File: src/rtl/upt_stream_arbiter.sv
// Round-robin arbiter sharing one streaming matrix engine between two requesters.
// Grants whole matrices; a tag FIFO sends each returned matrix back to the requester that sent it.
module upt_stream_arbiter #(
    parameter int unsigned SIZE       = 4,
    parameter int unsigned DATA_WIDTH = 32,
    parameter int unsigned TAG_DEPTH  = 4
) (
    input  logic                  clk,
    input  logic                  rst,
    input  logic [DATA_WIDTH-1:0] s0_tdata,
    input  logic                  s0_tvalid,
    output logic                  s0_tready,
    input  logic [DATA_WIDTH-1:0] s1_tdata,
    input  logic                  s1_tvalid,
    output logic                  s1_tready,
    output logic [DATA_WIDTH-1:0] eng_in_tdata,
    output logic                  eng_in_tvalid,
    input  logic                  eng_in_tready,
    input  logic [DATA_WIDTH-1:0] eng_out_tdata,
    input  logic                  eng_out_tvalid,
    output logic                  eng_out_tready,
    output logic [DATA_WIDTH-1:0] m0_tdata,
    output logic                  m0_tvalid,
    input  logic                  m0_tready,
    output logic [DATA_WIDTH-1:0] m1_tdata,
    output logic                  m1_tvalid,
    input  logic                  m1_tready,
    output logic                  busy
);

    localparam int unsigned BEATS = SIZE * SIZE;
    localparam int unsigned CW    = (BEATS > 1) ? $clog2(BEATS) : 1;
    localparam int unsigned PW    = (TAG_DEPTH > 1) ? $clog2(TAG_DEPTH) : 1;
    localparam logic [CW-1:0] LAST_BEAT = CW'(BEATS - 1);
    localparam logic [PW:0]   FULL_CNT  = (PW + 1)'(TAG_DEPTH);

    typedef enum logic [1:0] {StIdle, StFwd0, StFwd1} state_t;

    state_t               r_state;
    logic [CW-1:0]        r_in_cnt;
    logic [CW-1:0]        r_out_cnt;
    logic                 r_last_grant;
    logic [TAG_DEPTH-1:0] r_tags;
    logic [PW-1:0]        r_wr_ptr;
    logic [PW-1:0]        r_rd_ptr;
    logic [PW:0]          r_count;

    logic w_full;
    logic w_empty;
    logic w_head;
    logic w_grant;
    logic w_grant_id;
    logic w_in_fire;
    logic w_out_fire;
    logic w_pop;

    assign w_full     = (r_count == FULL_CNT);
    assign w_empty    = (r_count == '0);
    assign w_head     = r_tags[r_rd_ptr];
    assign w_grant    = (r_state == StIdle) && (s0_tvalid || s1_tvalid) && !w_full;
    // On contention the requester that did not win last time goes next.
    assign w_grant_id = (s0_tvalid && s1_tvalid) ? ~r_last_grant : s1_tvalid;
    assign w_in_fire  = eng_in_tvalid && eng_in_tready;
    assign w_out_fire = eng_out_tvalid && eng_out_tready;
    assign w_pop      = w_out_fire && (r_out_cnt == LAST_BEAT);
    assign busy       = (r_state != StIdle) || !w_empty;

    always_comb begin
        eng_in_tdata  = '0;
        eng_in_tvalid = 1'b0;
        s0_tready     = 1'b0;
        s1_tready     = 1'b0;
        unique case (r_state)
            StFwd0: begin
                eng_in_tdata  = s0_tdata;
                eng_in_tvalid = s0_tvalid;
                s0_tready     = eng_in_tready;
            end
            StFwd1: begin
                eng_in_tdata  = s1_tdata;
                eng_in_tvalid = s1_tvalid;
                s1_tready     = eng_in_tready;
            end
            default: ;
        endcase
    end

    always_comb begin
        m0_tdata       = '0;
        m0_tvalid      = 1'b0;
        m1_tdata       = '0;
        m1_tvalid      = 1'b0;
        eng_out_tready = 1'b0;
        if (!w_empty) begin
            if (w_head) begin
                m1_tdata       = eng_out_tdata;
                m1_tvalid      = eng_out_tvalid;
                eng_out_tready = m1_tready;
            end else begin
                m0_tdata       = eng_out_tdata;
                m0_tvalid      = eng_out_tvalid;
                eng_out_tready = m0_tready;
            end
        end
    end

    always_ff @(posedge clk or negedge rst) begin
        if (!rst) begin
            r_state      <= StIdle;
            r_in_cnt     <= '0;
            r_last_grant <= 1'b1;
        end else begin
            unique case (r_state)
                StIdle: begin
                    if (w_grant) begin
                        r_state      <= w_grant_id ? StFwd1 : StFwd0;
                        r_last_grant <= w_grant_id;
                    end
                end
                StFwd0, StFwd1: begin
                    if (w_in_fire) begin
                        if (r_in_cnt == LAST_BEAT) begin
                            r_in_cnt <= '0;
                            r_state  <= StIdle;
                        end else begin
                            r_in_cnt <= r_in_cnt + CW'(1);
                        end
                    end
                end
                default: r_state <= StIdle;
            endcase
        end
    end

    always_ff @(posedge clk or negedge rst) begin
        if (!rst) begin
            r_out_cnt <= '0;
            r_tags    <= '0;
            r_wr_ptr  <= '0;
            r_rd_ptr  <= '0;
            r_count   <= '0;
        end else begin
            if (w_out_fire) begin
                r_out_cnt <= (r_out_cnt == LAST_BEAT) ? '0 : r_out_cnt + CW'(1);
            end
            if (w_grant) begin
                r_tags[r_wr_ptr] <= w_grant_id;
                r_wr_ptr         <= r_wr_ptr + PW'(1);
            end
            if (w_pop) begin
                r_rd_ptr <= r_rd_ptr + PW'(1);
            end
            // Push and pop in the same cycle leave the occupancy unchanged.
            if (w_grant && !w_pop) begin
                r_count <= r_count + (PW + 1)'(1);
            end else if (!w_grant && w_pop) begin
                r_count <= r_count - (PW + 1)'(1);
            end
        end
    end

endmodule

File: config.mk
export PLATFORM = ihp-sg13g2
export DESIGN_NAME = upt_stream_arbiter
export DESIGN_NICKNAME = d
export VERILOG_FILES = /design/src/rtl/upt_stream_arbiter.sv
export SDC_FILE = /design/constraint.sdc
export NUM_CORES = 1
export LEC_CHECK = 0
export CORE_MARGIN = 20
export CORE_UTILIZATION = 60
export CTS_BUF_LIST = sg13g2_buf_16
export DETAILED_ROUTE_END_ITERATION = 10
export DONT_BUFFER_PORTS = 1
export GPL_TIMING_DRIVEN = 0
export PLACE_DENSITY = 0.74
export SKIP_LAST_GASP = 1
export SLEW_MARGIN = 40
export SYNTH_ARGS = -nofsm -noshare
export SYNTH_HDL_FRONTEND = slang
export SYNTH_SLANG_ARGS = --single-unit
File: constraint.sdc
create_clock -name clk -period 1.85 [get_ports clk]
set_clock_uncertainty 0.2 [all_clocks]
set_input_delay 0.4625 -clock clk [delete_from_list [all_inputs] [get_ports clk]]
set_output_delay 0.4625 -clock clk [all_outputs]
set_load 0.02 [all_outputs]
File: ihp-sg13g2_excerpts/config.mk
# Excerpt of ihp-sg13g2/config.mk
# A value set with ?= is a default, which the design's own settings replace.
export DONT_USE_CELLS += \
sg13g2_lgcp_1 \
sg13g2_sighold \
sg13g2_slgcp_1 \
sg13g2_dfrbp_2
export IO_PLACER_V ?= Metal2
export IO_PLACER_H ?= Metal3
export CORE_MARGIN ?= 17.5
export PLACE_DENSITY ?= 0.65
export MIN_ROUTING_LAYER    ?= Metal2
export MAX_ROUTING_LAYER    ?= Metal5
File: ihp-sg13g2_excerpts/tech.lef
# Excerpt of ihp-sg13g2/lef/sg13g2_tech.lef
LAYER Metal1
  TYPE ROUTING ;
  DIRECTION HORIZONTAL ;
  PITCH 0.42 ;
  WIDTH 0.16 ;
END Metal1
LAYER Metal2
  TYPE ROUTING ;
  DIRECTION VERTICAL ;
  PITCH 0.48 ;
  WIDTH 0.20 ;
END Metal2
LAYER Metal3
  TYPE ROUTING ;
  DIRECTION HORIZONTAL ;
  PITCH 0.42 ;
  WIDTH 0.20 ;
END Metal3
LAYER Metal4
  TYPE ROUTING ;
  DIRECTION VERTICAL ;
  PITCH 0.48 ;
  WIDTH 0.20 ;
END Metal4
LAYER Metal5
  TYPE ROUTING ;
  DIRECTION HORIZONTAL ;
  PITCH 0.42 ;
  WIDTH 0.20 ;
END Metal5
# Excerpt of ihp-sg13g2/lef/sg13g2_stdcell.lef
SITE CoreSite
  CLASS CORE ;
  SIZE 0.48 BY 3.78 ;
END CoreSite
File: ihp-sg13g2_excerpts/setRC.tcl
# Excerpt of ihp-sg13g2/setRC.tcl
# kohm/um and pF/um, for estimates until the routed wires are extracted.
set_layer_rc -layer Metal2 -resistance 2.53519E-03 -capacitance 1.69121E-04
set_layer_rc -layer Metal3 -resistance 1.54329E-03 -capacitance 1.82832E-04
set_layer_rc -layer Metal4 -resistance 6.31424E-04 -capacitance 1.66454E-04
set_layer_rc -layer Metal5 -resistance 6.84051E-04 -capacitance 8.57431E-05
set_wire_rc -signal -resistance 2.07259E-03 -capacitance 1.73072E-04
set_wire_rc -clock -resistance 2.48603E-03 -capacitance 1.44812E-04
File: ihp-sg13g2_excerpts/cells.lib
/* Parts of the Liberty data used for synthesis and timing (excerpt, values as in the source). It
   holds, for a selection of cell families, the type with the most total area after synthesis of the
   first run. It also covers part of the worst setup path after synthesis of the first run. Some of
   that path's arcs have their delay table, in full. Where several tables fit an arc's edges, the
   slowest sets its delay; tables that set no delay on this path are left out. Further tables are
   examples, with their first few index points only. Other cells, attributes and tables are omitted.
   */
/* ihp-sg13g2/lib/sg13g2_stdcell_typ_1p20V_25C.lib */
library (sg13g2_stdcell_typ_1p20V_25C) {
  delay_model : table_lookup;
  capacitive_load_unit (1,pf);
  leakage_power_unit : "1pW";
  time_unit : "1ns";
  voltage_unit : "1V";
  nom_temperature : 25;
  nom_voltage : 1.2;
  operating_conditions (sg13g2_stdcell_typ_1p20V_25C) {
    process : 1;
    temperature : 25;
    voltage : 1.2;
  }
  power_lut_template (POWER_7x7ds1) {
    variable_1 : input_transition_time;
    variable_2 : total_output_net_capacitance;
  }
  lu_table_template (TIMING_DELAY_7x7ds1) {
    variable_1 : input_net_transition;
    variable_2 : total_output_net_capacitance;
  }
  power_lut_template (passive_POWER_7x1ds1) {
    variable_1 : input_transition_time;
  }
  cell (sg13g2_a22oi_1) {
    area : 10.8486;
    cell_leakage_power : 138.865;
    pin (Y) {
      direction : "output";
      function : "!((A1*A2)+(B1*B2))";
    }
    pin (A1) {
      direction : "input";
      capacitance : 0.00310361;
    }
    pin (A2) {
      direction : "input";
      capacitance : 0.00309569;
    }
    pin (B1) {
      direction : "input";
      capacitance : 0.00303787;
    }
    pin (B2) {
      direction : "input";
      capacitance : 0.00301539;
    }
  }
  cell (sg13g2_buf_8) {
    area : 23.5872;
    pin (X) {
      direction : "output";
      function : "A";
      timing () {
        related_pin : "A";
        timing_sense : positive_unate;
        timing_type : combinational;
        cell_fall (TIMING_DELAY_7x7ds1) {
          index_1 ("0.0186, 0.0966, 0.174, 0.3294, 0.6408, 1.263, 2.5074");
          index_2 ("0.001, 0.1872, 0.312, 0.5184, 0.864, 1.44, 2.4");
          values ( \
            "0.0630408, 0.128584, 0.164302, 0.222447, 0.319423, 0.480942, 0.749679", \
            "0.100198, 0.166951, 0.202729, 0.260967, 0.357986, 0.519298, 0.787991", \
            "0.124937, 0.193854, 0.229647, 0.287936, 0.384826, 0.546217, 0.814808", \
            "0.160674, 0.234479, 0.270332, 0.328381, 0.425315, 0.58644, 0.855168", \
            "0.209615, 0.292884, 0.329405, 0.386781, 0.483137, 0.643491, 0.912004", \
            "0.270826, 0.368124, 0.405768, 0.465241, 0.5607, 0.720198, 0.98756", \
            "0.347584, 0.465706, 0.509064, 0.569767, 0.666411, 0.82741, 1.09411" \
          );
        }
      }
    }
    pin (A) {
      direction : "input";
      capacitance : 0.00856578;
    }
  }
  cell (sg13g2_dfrbpq_1) {
    area : 48.9888;
    cell_leakage_power : 510.516;
    pin (Q) {
      direction : "output";
      function : "IQ";
    }
    pin (CLK) {
      direction : "input";
      capacitance : 0.00276968;
      internal_power () {
        rise_power (passive_POWER_7x1ds1) {
          index_1 ("0.0186, 0.0966, 0.174");
          values ( \
            "0.0110468, 0.0106605, 0.0106869" \
          );
        }
      }
    }
    pin (D) {
      direction : "input";
      capacitance : 0.00141962;
    }
    pin (RESET_B) {
      direction : "input";
      capacitance : 0.00508666;
    }
    ff (IQ,IQN) {
      clear : "RESET_B'";
      clocked_on : "CLK";
      next_state : "D";
    }
  }
  cell (sg13g2_inv_1) {
    area : 5.4432;
    cell_leakage_power : 63.0032;
    pin (Y) {
      direction : "output";
      function : "!(A)";
    }
    pin (A) {
      direction : "input";
      capacitance : 0.00286745;
    }
  }
  cell (sg13g2_mux4_1) {
    area : 38.1024;
    pin (X) {
      direction : "output";
      function : "(A0*(!S0*!S1))+(A1*(S0*!S1))+(A2*(!S0*S1))+(A3*(S0*S1))";
      timing () {
        related_pin : "S0";
        timing_sense : negative_unate;
        timing_type : combinational;
        when : "(A2 * !A3 * S1)";
        cell_fall (TIMING_DELAY_7x7ds1) {
          index_1 ("0.0186, 0.0966, 0.174, 0.3294, 0.6408, 1.263, 2.5074");
          index_2 ("0.001, 0.0234, 0.039, 0.0648, 0.108, 0.18, 0.3");
          values ( \
            "0.194835, 0.275779, 0.316005, 0.376246, 0.473544, 0.633285, 0.898353", \
            "0.234428, 0.315231, 0.355565, 0.416041, 0.513167, 0.672991, 0.938279", \
            "0.259685, 0.3404, 0.380296, 0.440952, 0.538142, 0.697789, 0.963171", \
            "0.296848, 0.377372, 0.417106, 0.477745, 0.574825, 0.734406, 0.999884", \
            "0.352369, 0.433161, 0.472763, 0.533236, 0.630368, 0.789764, 1.05485", \
            "0.432988, 0.514317, 0.554269, 0.61458, 0.711835, 0.871289, 1.13639", \
            "0.545097, 0.628162, 0.66899, 0.729649, 0.827378, 0.987331, 1.25271" \
          );
        }
      }
    }
    pin (A0) {
      direction : "input";
      capacitance : 0.0027824;
    }
    pin (A1) {
      direction : "input";
      capacitance : 0.00275974;
    }
    pin (A2) {
      direction : "input";
      capacitance : 0.00278105;
    }
    pin (A3) {
      direction : "input";
      capacitance : 0.00284281;
    }
    pin (S0) {
      direction : "input";
      capacitance : 0.00824878;
    }
    pin (S1) {
      direction : "input";
      capacitance : 0.00501805;
    }
  }
  cell (sg13g2_nand2_1) {
    area : 7.2576;
    cell_leakage_power : 81.2456;
    pin (Y) {
      direction : "output";
      function : "!(A*B)";
    }
    pin (A) {
      direction : "input";
      capacitance : 0.00288593;
    }
    pin (B) {
      direction : "input";
      capacitance : 0.00297812;
    }
  }
  cell (sg13g2_nor2_1) {
    area : 7.2576;
    cell_leakage_power : 82.9235;
    pin (Y) {
      direction : "output";
      function : "!(A+B)";
      internal_power () {
        related_pin : "B";
        rise_power (POWER_7x7ds1) {
          index_1 ("0.0186, 0.0966");
          index_2 ("0.001, 0.0234, 0.039");
          values ( \
            "0.00214703, 0.00254861, 0.00255102", \
            "0.00206685, 0.00230515, 0.00233929" \
          );
        }
      }
    }
    pin (A) {
      direction : "input";
      capacitance : 0.00304068;
    }
    pin (B) {
      direction : "input";
      capacitance : 0.00291906;
    }
  }
}
---- Cells and area after synthesis of the first run, for the excerpt's cell types ----
cells by type
  cell                           number  area (µm²)
  dfrbpq_1                       22      1077.8
  nor2_1                         72      522.5
  a22oi_1                        32      347.2
  nand2_1                        41      297.6
  inv_1                          39      212.3
  buf_8                          2       47.2
  mux4_1                         1       38.1
  types not in the excerpt (19)  81      865.5
  total                          290     3408.0

---- Worst setup path after synthesis of the first run, arc by arc ----
Ideal clock, no wire load.
start of the path
  path type ............................... flip-flop to output port
  launch clock arrival .................... 0.0000 ns
arcs
  cell      timing arc  transitions   slew at the input (ns)  output load (pF)  arc delay (ns)
  dfrbpq_1  CLK -> Q    rise -> rise  0.0000                  0.0289            0.2276
  mux4_1    S0 -> X     rise -> fall  0.1250                  0.0084            0.2705
  buf_8     A -> X      fall -> fall  0.0557                  0.0209            0.0878
  buf_1     A -> X      fall -> fall  0.0247                  0.0307            0.1269
  nor2_1    A -> Y      fall -> rise  0.1016                  0.0200            0.1846
at the end point
  arrival time ............................ 0.8974 ns
  required time ........................... 1.1875 ns
  setup slack ............................. 0.2901 ns

==> impl_metrics.toml, run 1 <==
[floorplan]
initial_core_util_pct = 63.39
die_height_um = 115.4
std_cell_rows = 19
die_w_um = 115.4
taps = 0
design.core.area_um2 = 5378
dieArea_um2 = 13310
ios = 207

[hold_path]
holdPathEnd = "r_in_cnt[2]"
hp-start = "r_in_cnt[2]"
hold_class = "reg -> reg"
whs_path_depth = 1

[yosys]
yosysWarningCount = 1
netlist_top_cells_count = "nor2_1 (72), nand2_1 (41), inv_1 (39), a22oi_1 (32), dfrbpq_1 (22)"
syn_area_um2 = 3409
avgSynthCellArea_um2 = 11.76
synth_ff_type = "dfrbpq_1"
synth_seq_cells = 22
syn-num-nets = 394
yosysTopAreaCellShare_pct = 31.62
ys_types = 26
yosysTopAreaCell = "dfrbpq_1"
post-synth-top-count-cell = "nor2_1"
synthCells = 290
synth_area_leaders = "dfrbpq_1 (32%), nor2_1 (15%), a22oi_1 (10%)"
seq_area_frac_synth_pct = 31.62

[placed_design]
pre_cts_ws_ns = -0.05043
port_buffers = 0
gp_congestion = 0.7064
placed_cells = 307
place_hpwl_um = 9685

[critical_path]
r2r_end = "r_count[1]"
rr_worst_depth = 7
cp.arrival_ns = 1.19
r2r-start = "r_rd_ptr[0]"
r2r_slack_ns = 0.29
required_ns = 1.19
cp_max_fo = 8
end_kind = "output port"
critPathKind = "reg -> out"
start_kind = "flop"

[sta]
maxSlewHeadroom_pct = 87.51
fin_crit_sh_pct = 99.92
max_freq_mhz = 541.0
hold_ws_ns = 0.07695
final_max_slew_viol_count = 0
setup_ws_ns = 0.001448
hold_violations = 0
setup_violations = 0
drv_fanout = 0
grt_setup_unrepaired = "true"
timing.setup.tns_ns = 0
min_period_ns = 1.849
tightest_slew_ns = 0.3131

[drt]
wl_per_cell_um = 37.37
detail-route-antenna-nets = 0
vias = 2135
drtIter0Drc = 179
finalWirelength_um = 11740
firstDrtPassIters = 4
drc = 0
vias_per_cell = 6.799

[clock_network]
cts_tree = "done"
clockRootBuffer = "buf_16"
post-cts-setup-buffer-count = 0
cts_htree_levels = 2
cts.clk_slew.worst_paths_ns = 0.02
insertion_delay_ns = 0.13
clock-sinks = 22
cts_made_buffers = 5
cts_hold_buffers = 0
clockBufferDepth = 2

[finish]
fillerInstances = 230
syn2layout_area_growth_pct = 21.08
stdcell_count = 314
fin_nets = 418
diodes = 0
drive_gt1_share_pct = 34.08

[global_route]
antenna_found_initial = 0
grt_pass1_vias = 1939
grt_max_degree = 23
grt_use_total_pct = 10.87
grt_util_metal4_pct = 0
metal2_usage_pct = 27.11
gr-total-overflow = 0
metal3_usage_pct = 17.56
busiest_layer = "Metal2"
grt_pass1_wl_um = 15660

[power]
p_leak_uw = 0.1124
ir_drop_mv = 5.894
power_density_nw_per_um2 = 891.6
totalPowerFinal_uw = 3680

[flow_run]
cap_violations = 0

[run_status]
outcome = "complete, no violations"
-- kinds of logic after synthesis --
kind of cell,Yosys count,share of synthesized area [%]
buffers and inverters,61,11.87
and+or+nand+nor,144,33.27
muxes,6,3.833
xor gates and xnor gates,15,6.389
AOI/OAI and AO/OA,42,13.01
DFF,22,31.62
-- through the flow --
step                util [%]  cell area, um2
finish                 76.75            4128
CTS                    74.09            3984
global route           76.75            4128
global placement       63.39            3409
floorplan                  -            3409
detailed placement     65.69            3533
-- cell usage in the layout (no fill, tap or decap) --
master    netlist  final
a21oi_1         6      6
a221oi_1        1      1
a22oi_1        32     32
and2_1          6      6
and4_1          2      2
buf_1          20     18
buf_16          0      5
buf_2           0     14
buf_4           0      4
buf_8           2      3
dfrbpq_1       22     20
dfrbpq_2        0      2
inv_1          39     41
mux2_1          4      4
mux2_2          1      1
mux4_1          1      1
nand2_1        41     18
nand2_2         0     23
nand2b_1        2      2
nand3_1         4      4
nand3b_1        3      3
nand4_1         3      3
nor2_1         72     17
nor2_2          0     55
nor2b_1         4      4
nor3_1          2      2
nor4_1          1      1
o21ai_1         3      3
or2_1           3      3
or3_1           1      1
xnor2_1        11     11
xor2_1          4      4
-- where the power goes --
group          total [uW]  switching [uW]  internal (uW)
logic                2060            1410            648
clock network         533             137            396
registers            1090             139            948
-- registers in the layout, summed over array words and instances (netlist names) --
| register | flops |
|---|---|
| r_count | 3 |
| r_wr_ptr | 2 |
| r_out_cnt | 4 |
| r_state | 2 |
| r_tags | 4 |
| r_in_cnt | 4 |
| r_last_grant | 1 |
| r_rd_ptr | 2 |
-- area by class of cell --
cell class                      count  area, um2  share of cell area [%]
Multi-Input combinational cell    207       2210                   53.54
Sequential cell                    22       1081                   26.20
Clock buffer                        5      226.8                   5.495
Inverter                           39      212.3                   5.143
Buffer                             22      197.8                   4.791
Timing Repair Buffer               17      188.7                   4.571
Clock inverter                      2      10.89                  0.2637
-- critical path, stage by stage (launching register included) --
cell,delay [ns]
dfrbpq_1,0.22
or3_1,0.12
buf_1,0.08
buf_2,0.12
buf_2,0.12
buf_4,0.14
nand2_2,0.10
nor2_2,0.16
-- per-layer routing --
layer	vias to the layer above	wire length [um]
Metal5	-	14
Metal4	2	729
Metal3	126	5275
Metal2	1013	5715
Metal1	994	-
-- worst max-delay path by stage --
stage | start | endpoint | slack (ns)
3_3_place_gp | r_count[0] | m1_tdata[29] | 0.09
3_5_place_dp | r_count[0] | m1_tdata[29] | -0.05
2_1_floorplan | r_rd_ptr[0] | m0_tdata[10] | 0.29
4_1_cts | r_rd_ptr[0] | m0_tdata[19] | 0.002
6_report | r_count[2] | m1_tdata[12] | 0.001
5_1_grt | r_count[2] | m1_tdata[12] | -0.06
-- what timing repair did --
item | in CTS | in global routing
setup endpoints to repair | 57 | 78
pin swaps | 3 | 24
gates cloned | 0 | 0
resized for setup | 64 | 41
Power figures use the tool's default switching activity.
==> inputs of run 2 (changes only) <==
- ABC_AREA: unset -> 1
- PLACE_DENSITY: 0.74 -> unset
- PLACE_DENSITY_LB_ADDON: unset -> 0.15
==> run 2 against run 1 <==
Effect of this change: total power grew 24%; hold slack gained 0.0028 ns; die area grew 4.8%; combinational power grew 45%; global-route usage grew 1.8 points; non-clock buffer count grew 7; the run now ends with negative setup slack unresolved; sequential power is essentially flat; critical path type unchanged; worst setup slack lost 0.0090 ns.
==> impl_metrics.toml, run 2 <==
[drt]
wl_per_cell_um = 38.37
drc = 0
vias = 2610
drtIter0Drc = 265
wl_metal4_um = 1469
detail-route-antenna-nets = 0
finalWirelength_um = 14500
firstDrtPassIters = 4
vias_per_cell = 6.905
wl_metal2_um = 7378
wl_metal3_um = 5617

[finish]
fin_nets = 482
final_cell_mix = "inv_1 (87), nor3_2 (59), nand2_1 (53), o21ai_1 (41), buf_1 (26)"
drive_gt1_share_pct = 26.46
stdcell_count = 378
syn2layout_area_growth_pct = 28.69
final_common_cell = "inv_1"
diodes = 0
reg_top3 = "r_in_cnt: 4 flops, r_out_cnt: 4 flops, r_tags: 4 flops"

[power]
p_int_uw = 2287
switching_share_pct = 49.99
power_frac_seq_pct = 23.1
ir_drop_mv = 14.41
clkPwrFrac_pct = 11.8
power_density_nw_per_um2 = 970.3
pwr-share-comb_pct = 65.1
power_switching_uw = 2286
p_leak_uw = 0.09674
totalPowerFinal_uw = 4572

[critical_path]
required_ns = 1.19
crit_path_cell_trace = "nor2_2 > nand2_2 > inv_1 > buf_1 > buf_1 > nor3_1"
end_kind = "output port"
cp_max_fo = 8
critPathKind = "reg -> out"
start_kind = "flop"
cpMostUsedCell = "buf_1"
slowest_delay_ns = 0.34
cp.arrival_ns = 1.20
worst_path_max_delay_cell = "nor3_1"

[yosys]
synthCells = 345
ys_types = 20
yosysTopAreaCellShare_pct = 29.44
yosysWarningCount = 1
post-synth-top-count-cell = "inv_1"
synth_seq_cells = 22
synth_area_leaders = "dfrbpq_1 (29%), nor3_1 (17%), inv_1 (13%)"
netlist_top_cells_count = "inv_1 (86), nor3_1 (67), nand2_1 (56), o21ai_1 (41), dfrbpq_1 (22)"
seq_area_frac_synth_pct = 29.44
syn-num-nets = 449
avgSynthCellArea_um2 = 10.61
yosysTopAreaCell = "dfrbpq_1"
synth_ff_type = "dfrbpq_1"
syn_area_um2 = 3661

[global_route]
antenna_found_initial = 0
grt_pass1_vias = 2219
grt_pass1_wl_um = 18920
grt_use_total_pct = 12.72
grt_max_degree = 23
gr-total-overflow = 0

[hold_path]
hold_class = "reg -> reg"

[floorplan]
taps = 0
die_height_um = 118.1
std_cell_rows = 19
ios = 207
die_w_um = 118.1
initial_core_util_pct = 65.56
design.core.area_um2 = 5585
dieArea_um2 = 13950

[placed_design]
port_buffers = 0
gp_congestion = 0.7095
pre_cts_ws_ns = -0.2914
placed_cells = 365
place_hpwl_um = 10440

[sta]
max_freq_mhz = 538.4
final_max_slew_viol_count = 0
setup_ws_ns = -0.007511
maxSlewHeadroom_pct = 83.38
fin_crit_sh_pct = 100.4
hold_violations = 0
min_period_ns = 1.858
grt_setup_unrepaired = "true"
drv_fanout = 0
setup_violations = 1
tightest_slew_ns = 0.4166

[flow_run]
cap_violations = 0

[clock_network]
clock-sinks = 22
cts.clk_slew.worst_paths_ns = 0.02
cts_made_buffers = 5
cts_tree = "done"
clockBufferDepth = 2
cts_htree_levels = 2
clockRootBuffer = "buf_16"
insertion_delay_ns = 0.13

[run_status]
failed_checks = "negative setup slack"
outcome = "complete, but fails checks"
## run 2: cell count changes after synthesis, sizes merged, moves of 5 or more
cell	delta
nor3	+67
and2	-6
inv	+48
o21ai	+38
nand3	+5
nor2	-60
nand2	+22
a22oi	-32
## run 2: through the flow
stage                       TNS, ns  hold WS, ns  area, um2  util (%)
after detailed placement     -8.547      0.07183       3807     68.16
after floorplan                   0      0.05599       3661         -
final                     -0.007511      0.07975       4712     84.37
after global routing       -0.09632       0.1017       4712     84.37
after global placement     -0.02152      0.06934       3661     65.56
after CTS                  -0.01018      0.08140       4590     82.20
## run 2: logic make-up (layout without fill, tap and decap cells)
family | after synthesis | in the layout | synth area share [%]
XOR/XNOR | 11 | 11 | 4.361
multiplexers | 1 | 1 | 0.4955
buffers and inverters | 107 | 140 | 17.49
AND/OR/NAND/NOR | 159 | 159 | 37.07
AO/OA/AOI/OAI | 45 | 45 | 11.15
flip-flops | 22 | 22 | 29.44
## run 2: critical path, delay by kind of cell, from the launching register on
kind                   cells  cell delay (ns)
DFF                        1             0.20
and+or+nand+nor            3             0.46
buffers and inverters      3             0.40
## run 2: what timing repair did
item                       in CTS  in global routing
gates cloned                    0                  0
setup endpoints to repair      65                 63
setup buffers                   2                  5
pin swaps                       6                  4
hold buffers                    0                  0
resized for setup              87                 19
## run 2: final timing paths
| check | slack (ns) | endpoint | depth (start not counted) | from |
|---|---|---|---|---|
| min | 0.08 | r_in_cnt[2] | 1 | r_in_cnt[2] |
| max reg2reg | 0.22 | r_state[1] | 8 | r_state[1] |
| min in group asynchronous | 0.23 | r_out_cnt[0] | 0 | rst |
| max in group asynchronous | 1.20 | r_state[0] | 0 | rst |
| min reg2reg | 0.08 | r_in_cnt[2] | 1 | r_in_cnt[2] |
| max | -0.008 | m1_tdata[0] | 6 | r_count[1] |
## run 2: cell type report
cell class / instances / area, um2
Fill cell: 188 / 872.7
Inverter: 87 / 491.7
Sequential cell: 22 / 1080
Timing Repair Buffer: 27 / 350.2
Clock buffer: 5 / 226.8
Buffer: 19 / 181.4
Multi-Input combinational cell: 216 / 2371
Clock inverter: 2 / 10.89
## run 2: metal layers
metal / global-route usage [%] / part of all wire [%] / vias to the layer above
Metal1: - / - / 1163
Metal2: 35.67 / 51 / 1217
Metal3: 17.26 / 39 / 220
Metal4: 0.4437 / 10 / 10
Metal5: 0 / 0.26 / -
## run 2: power groups by stage
stage               sequential, uW  clock (uW)  combinational [uW]
floorplan                     1030           0                1680
global route                  1070         563                3110
global placement              1050           0                2060
finish                        1060         538                2980
CTS                           1060         546                2720
detailed placement            1060           0                2200
==> inputs of run 3 (changes only) <==
- CELL_PAD_IN_SITES_DETAIL_PLACEMENT: unset -> 0
- CELL_PAD_IN_SITES_GLOBAL_PLACEMENT: unset -> 1
- CORE_UTILIZATION: 60 -> 42
==> run 3 against run 2 <==
Effect of this change: the flow now finishes without violations; clock power about the same; cell count grew 2.4%; total power increased by 2.1%; via count is 9.6% lower; critical path depth increased by 1; wire length is 11% lower; non-clock buffer count up 9; cell area grew 3.1%; sequential power about the same; sequential cell count is the same; count of clock-buffer cells in the layout is the same; worst setup slack improved by 0.027 ns.
==> impl_metrics.toml, run 3 (same netlist as run 2, synthesis figures left out) <==
[run_status]
outcome = "complete, no violations"

[finish]
fin_nets = 491
fillerInstances = 433
seq_area_um2 = 1081
final_common_cell = "inv_1"
reg_top3 = "r_in_cnt: 4 flops, r_out_cnt: 4 flops, r_tags: 4 flops"
final_cell_mix = "inv_1 (86), nor3_2 (59), nand2_1 (52), o21ai_1 (41), buf_1 (32)"
diodes = 0
multi_input_area_um2 = 2375
drive_gt1_share_pct = 27.39
syn2layout_area_growth_pct = 32.71

[sta]
max_freq_mhz = 546.2
min_period_ns = 1.831
drv_fanout = 0
final_max_slew_viol_count = 0
fin_crit_sh_pct = 98.96
tightest_slew_ns = 0.4279
hold_violations = 0
timing.setup.tns_ns = 0
grt_setup_unrepaired = "true"
maxSlewHeadroom_pct = 82.93
setup_violations = 0
hold_ws_ns = 0.07761
setup_ws_ns = 0.01927

[clock_network]
cts_htree_levels = 2
cts_made_buffers = 5
clock-sinks = 22
cts.clk_slew.worst_paths_ns = 0.02
clockBufferDepth = 2
insertion_delay_ns = 0.13
clockRootBuffer = "buf_16"
cts_tree = "done"

[global_route]
grt_max_degree = 23
grt_use_total_pct = 8.861
grt_pass1_wl_um = 16880
antenna_found_initial = 0
gr-total-overflow = 0
grt_pass1_vias = 2150

[critical_path]
start_kind = "flop"
end_kind = "output port"
critPathKind = "reg -> out"
cp_max_fo = 4
cp.arrival_ns = 1.17
r2r-start = "r_rd_ptr[0]"
rr_worst_depth = 16
r2r_slack_ns = 0.19
required_ns = 1.19
r2r_end = "r_count[1]"

[drt]
finalWirelength_um = 12940
detail-route-antenna-nets = 0
drtIter0Drc = 162
wl_per_cell_um = 33.42
drc = 0
vias_per_cell = 6.098
firstDrtPassIters = 4
vias = 2360

[power]
power_switching_uw = 2231
p_leak_uw = 0.2377
totalPowerFinal_uw = 4670
ir_drop_mv = 11.02
switching_share_pct = 47.76
clkPwrFrac_pct = 11.5
power_density_nw_per_um2 = 961.2
pwr-share-comb_pct = 66.0
p_int_uw = 2439
power_frac_seq_pct = 22.5

[floorplan]
ios = 207
die_w_um = 133.4
design.core.area_um2 = 8096
taps = 0
initial_core_util_pct = 45.23
dieArea_um2 = 17790
die_height_um = 133.4
std_cell_rows = 23

[hold_path]
hp-start = "r_out_cnt[3]"
whs_path_depth = 2
holdPathEnd = "r_out_cnt[3]"
hold_class = "reg -> reg"

[placed_design]
place_hpwl_um = 10070
pre_cts_ws_ns = -0.3149
port_buffers = 0
gp_congestion = 0.6744

[flow_run]
cap_violations = 0
[run 3: worst max path at each step]
stage | from | end | slack [ns] | cells past startpoint
2_1_floorplan | r_rd_ptr[0] | m0_tdata[10] | 0.23 | 8
3_3_place_gp | r_count[0] | busy | -0.03 | 6
3_5_place_dp | r_rd_ptr[0] | m0_tdata[25] | -0.31 | 10
4_1_cts | r_rd_ptr[0] | r_count[0] | -0.03 | 19
5_1_grt | r_rd_ptr[0] | m1_tdata[22] | -0.04 | 7
6_report | r_rd_ptr[0] | m1_tdata[22] | 0.02 | 7
[run 3: metal layers]
metal	vias to the layer above	track usage (%)	routed length [um]
Metal4	0	0	569
Metal3	91	12.43	5210
Metal5	-	0	0
Metal2	1094	24.61	7154
Metal1	1175	-	-
[run 3: power groups by stage]
stage | Clock, uW | Sequential [uW] | Combinational (uW)
floorplan | 0 | 1030 | 1680
global placement | 0 | 1050 | 2090
detailed placement | 0 | 1050 | 2200
CTS | 545 | 1050 | 2720
global route | 561 | 1070 | 3280
finish | 536 | 1050 | 3080
[run 3: critical path, stage by stage (launching register included)]
cell,delay (ns)
dfrbpq_2,0.20
buf_2,0.09
nand2_2,0.04
nand3_1,0.05
nand2_2,0.11
buf_16,0.11
buf_4,0.09
nor3_1,0.34
[run 3: area by class of cell]
cell class | instances | area share, %
timing repair buffer | 36 | 9.671
inverter | 87 | 10.16
buffer | 19 | 4.145
clock inverter | 2 | 0.2240
sequential | 22 | 22.26
clock buffer | 5 | 4.668
multi-input combinational | 216 | 48.88
[run 3: metrics by stage]
| step | instances | instance area (um2) | utilization, % |
|---|---|---|---|
| floorplan | 345 | 3661 | - |
| global placement | 345 | 3661 | 45.23 |
| global route | 387 | 4859 | 60.02 |
| finish | 387 | 4859 | 60.02 |
| detailed placement | 365 | 3807 | 47.02 |
| CTS | 384 | 4627 | 57.15 |
[run 3: repair_timing]
action	in CTS	in global routing
endpoints found under the setup margin	64	70
gates resized for setup	81	33
pin swaps	7	15
hold buffers	0	0
setup buffers	12	10
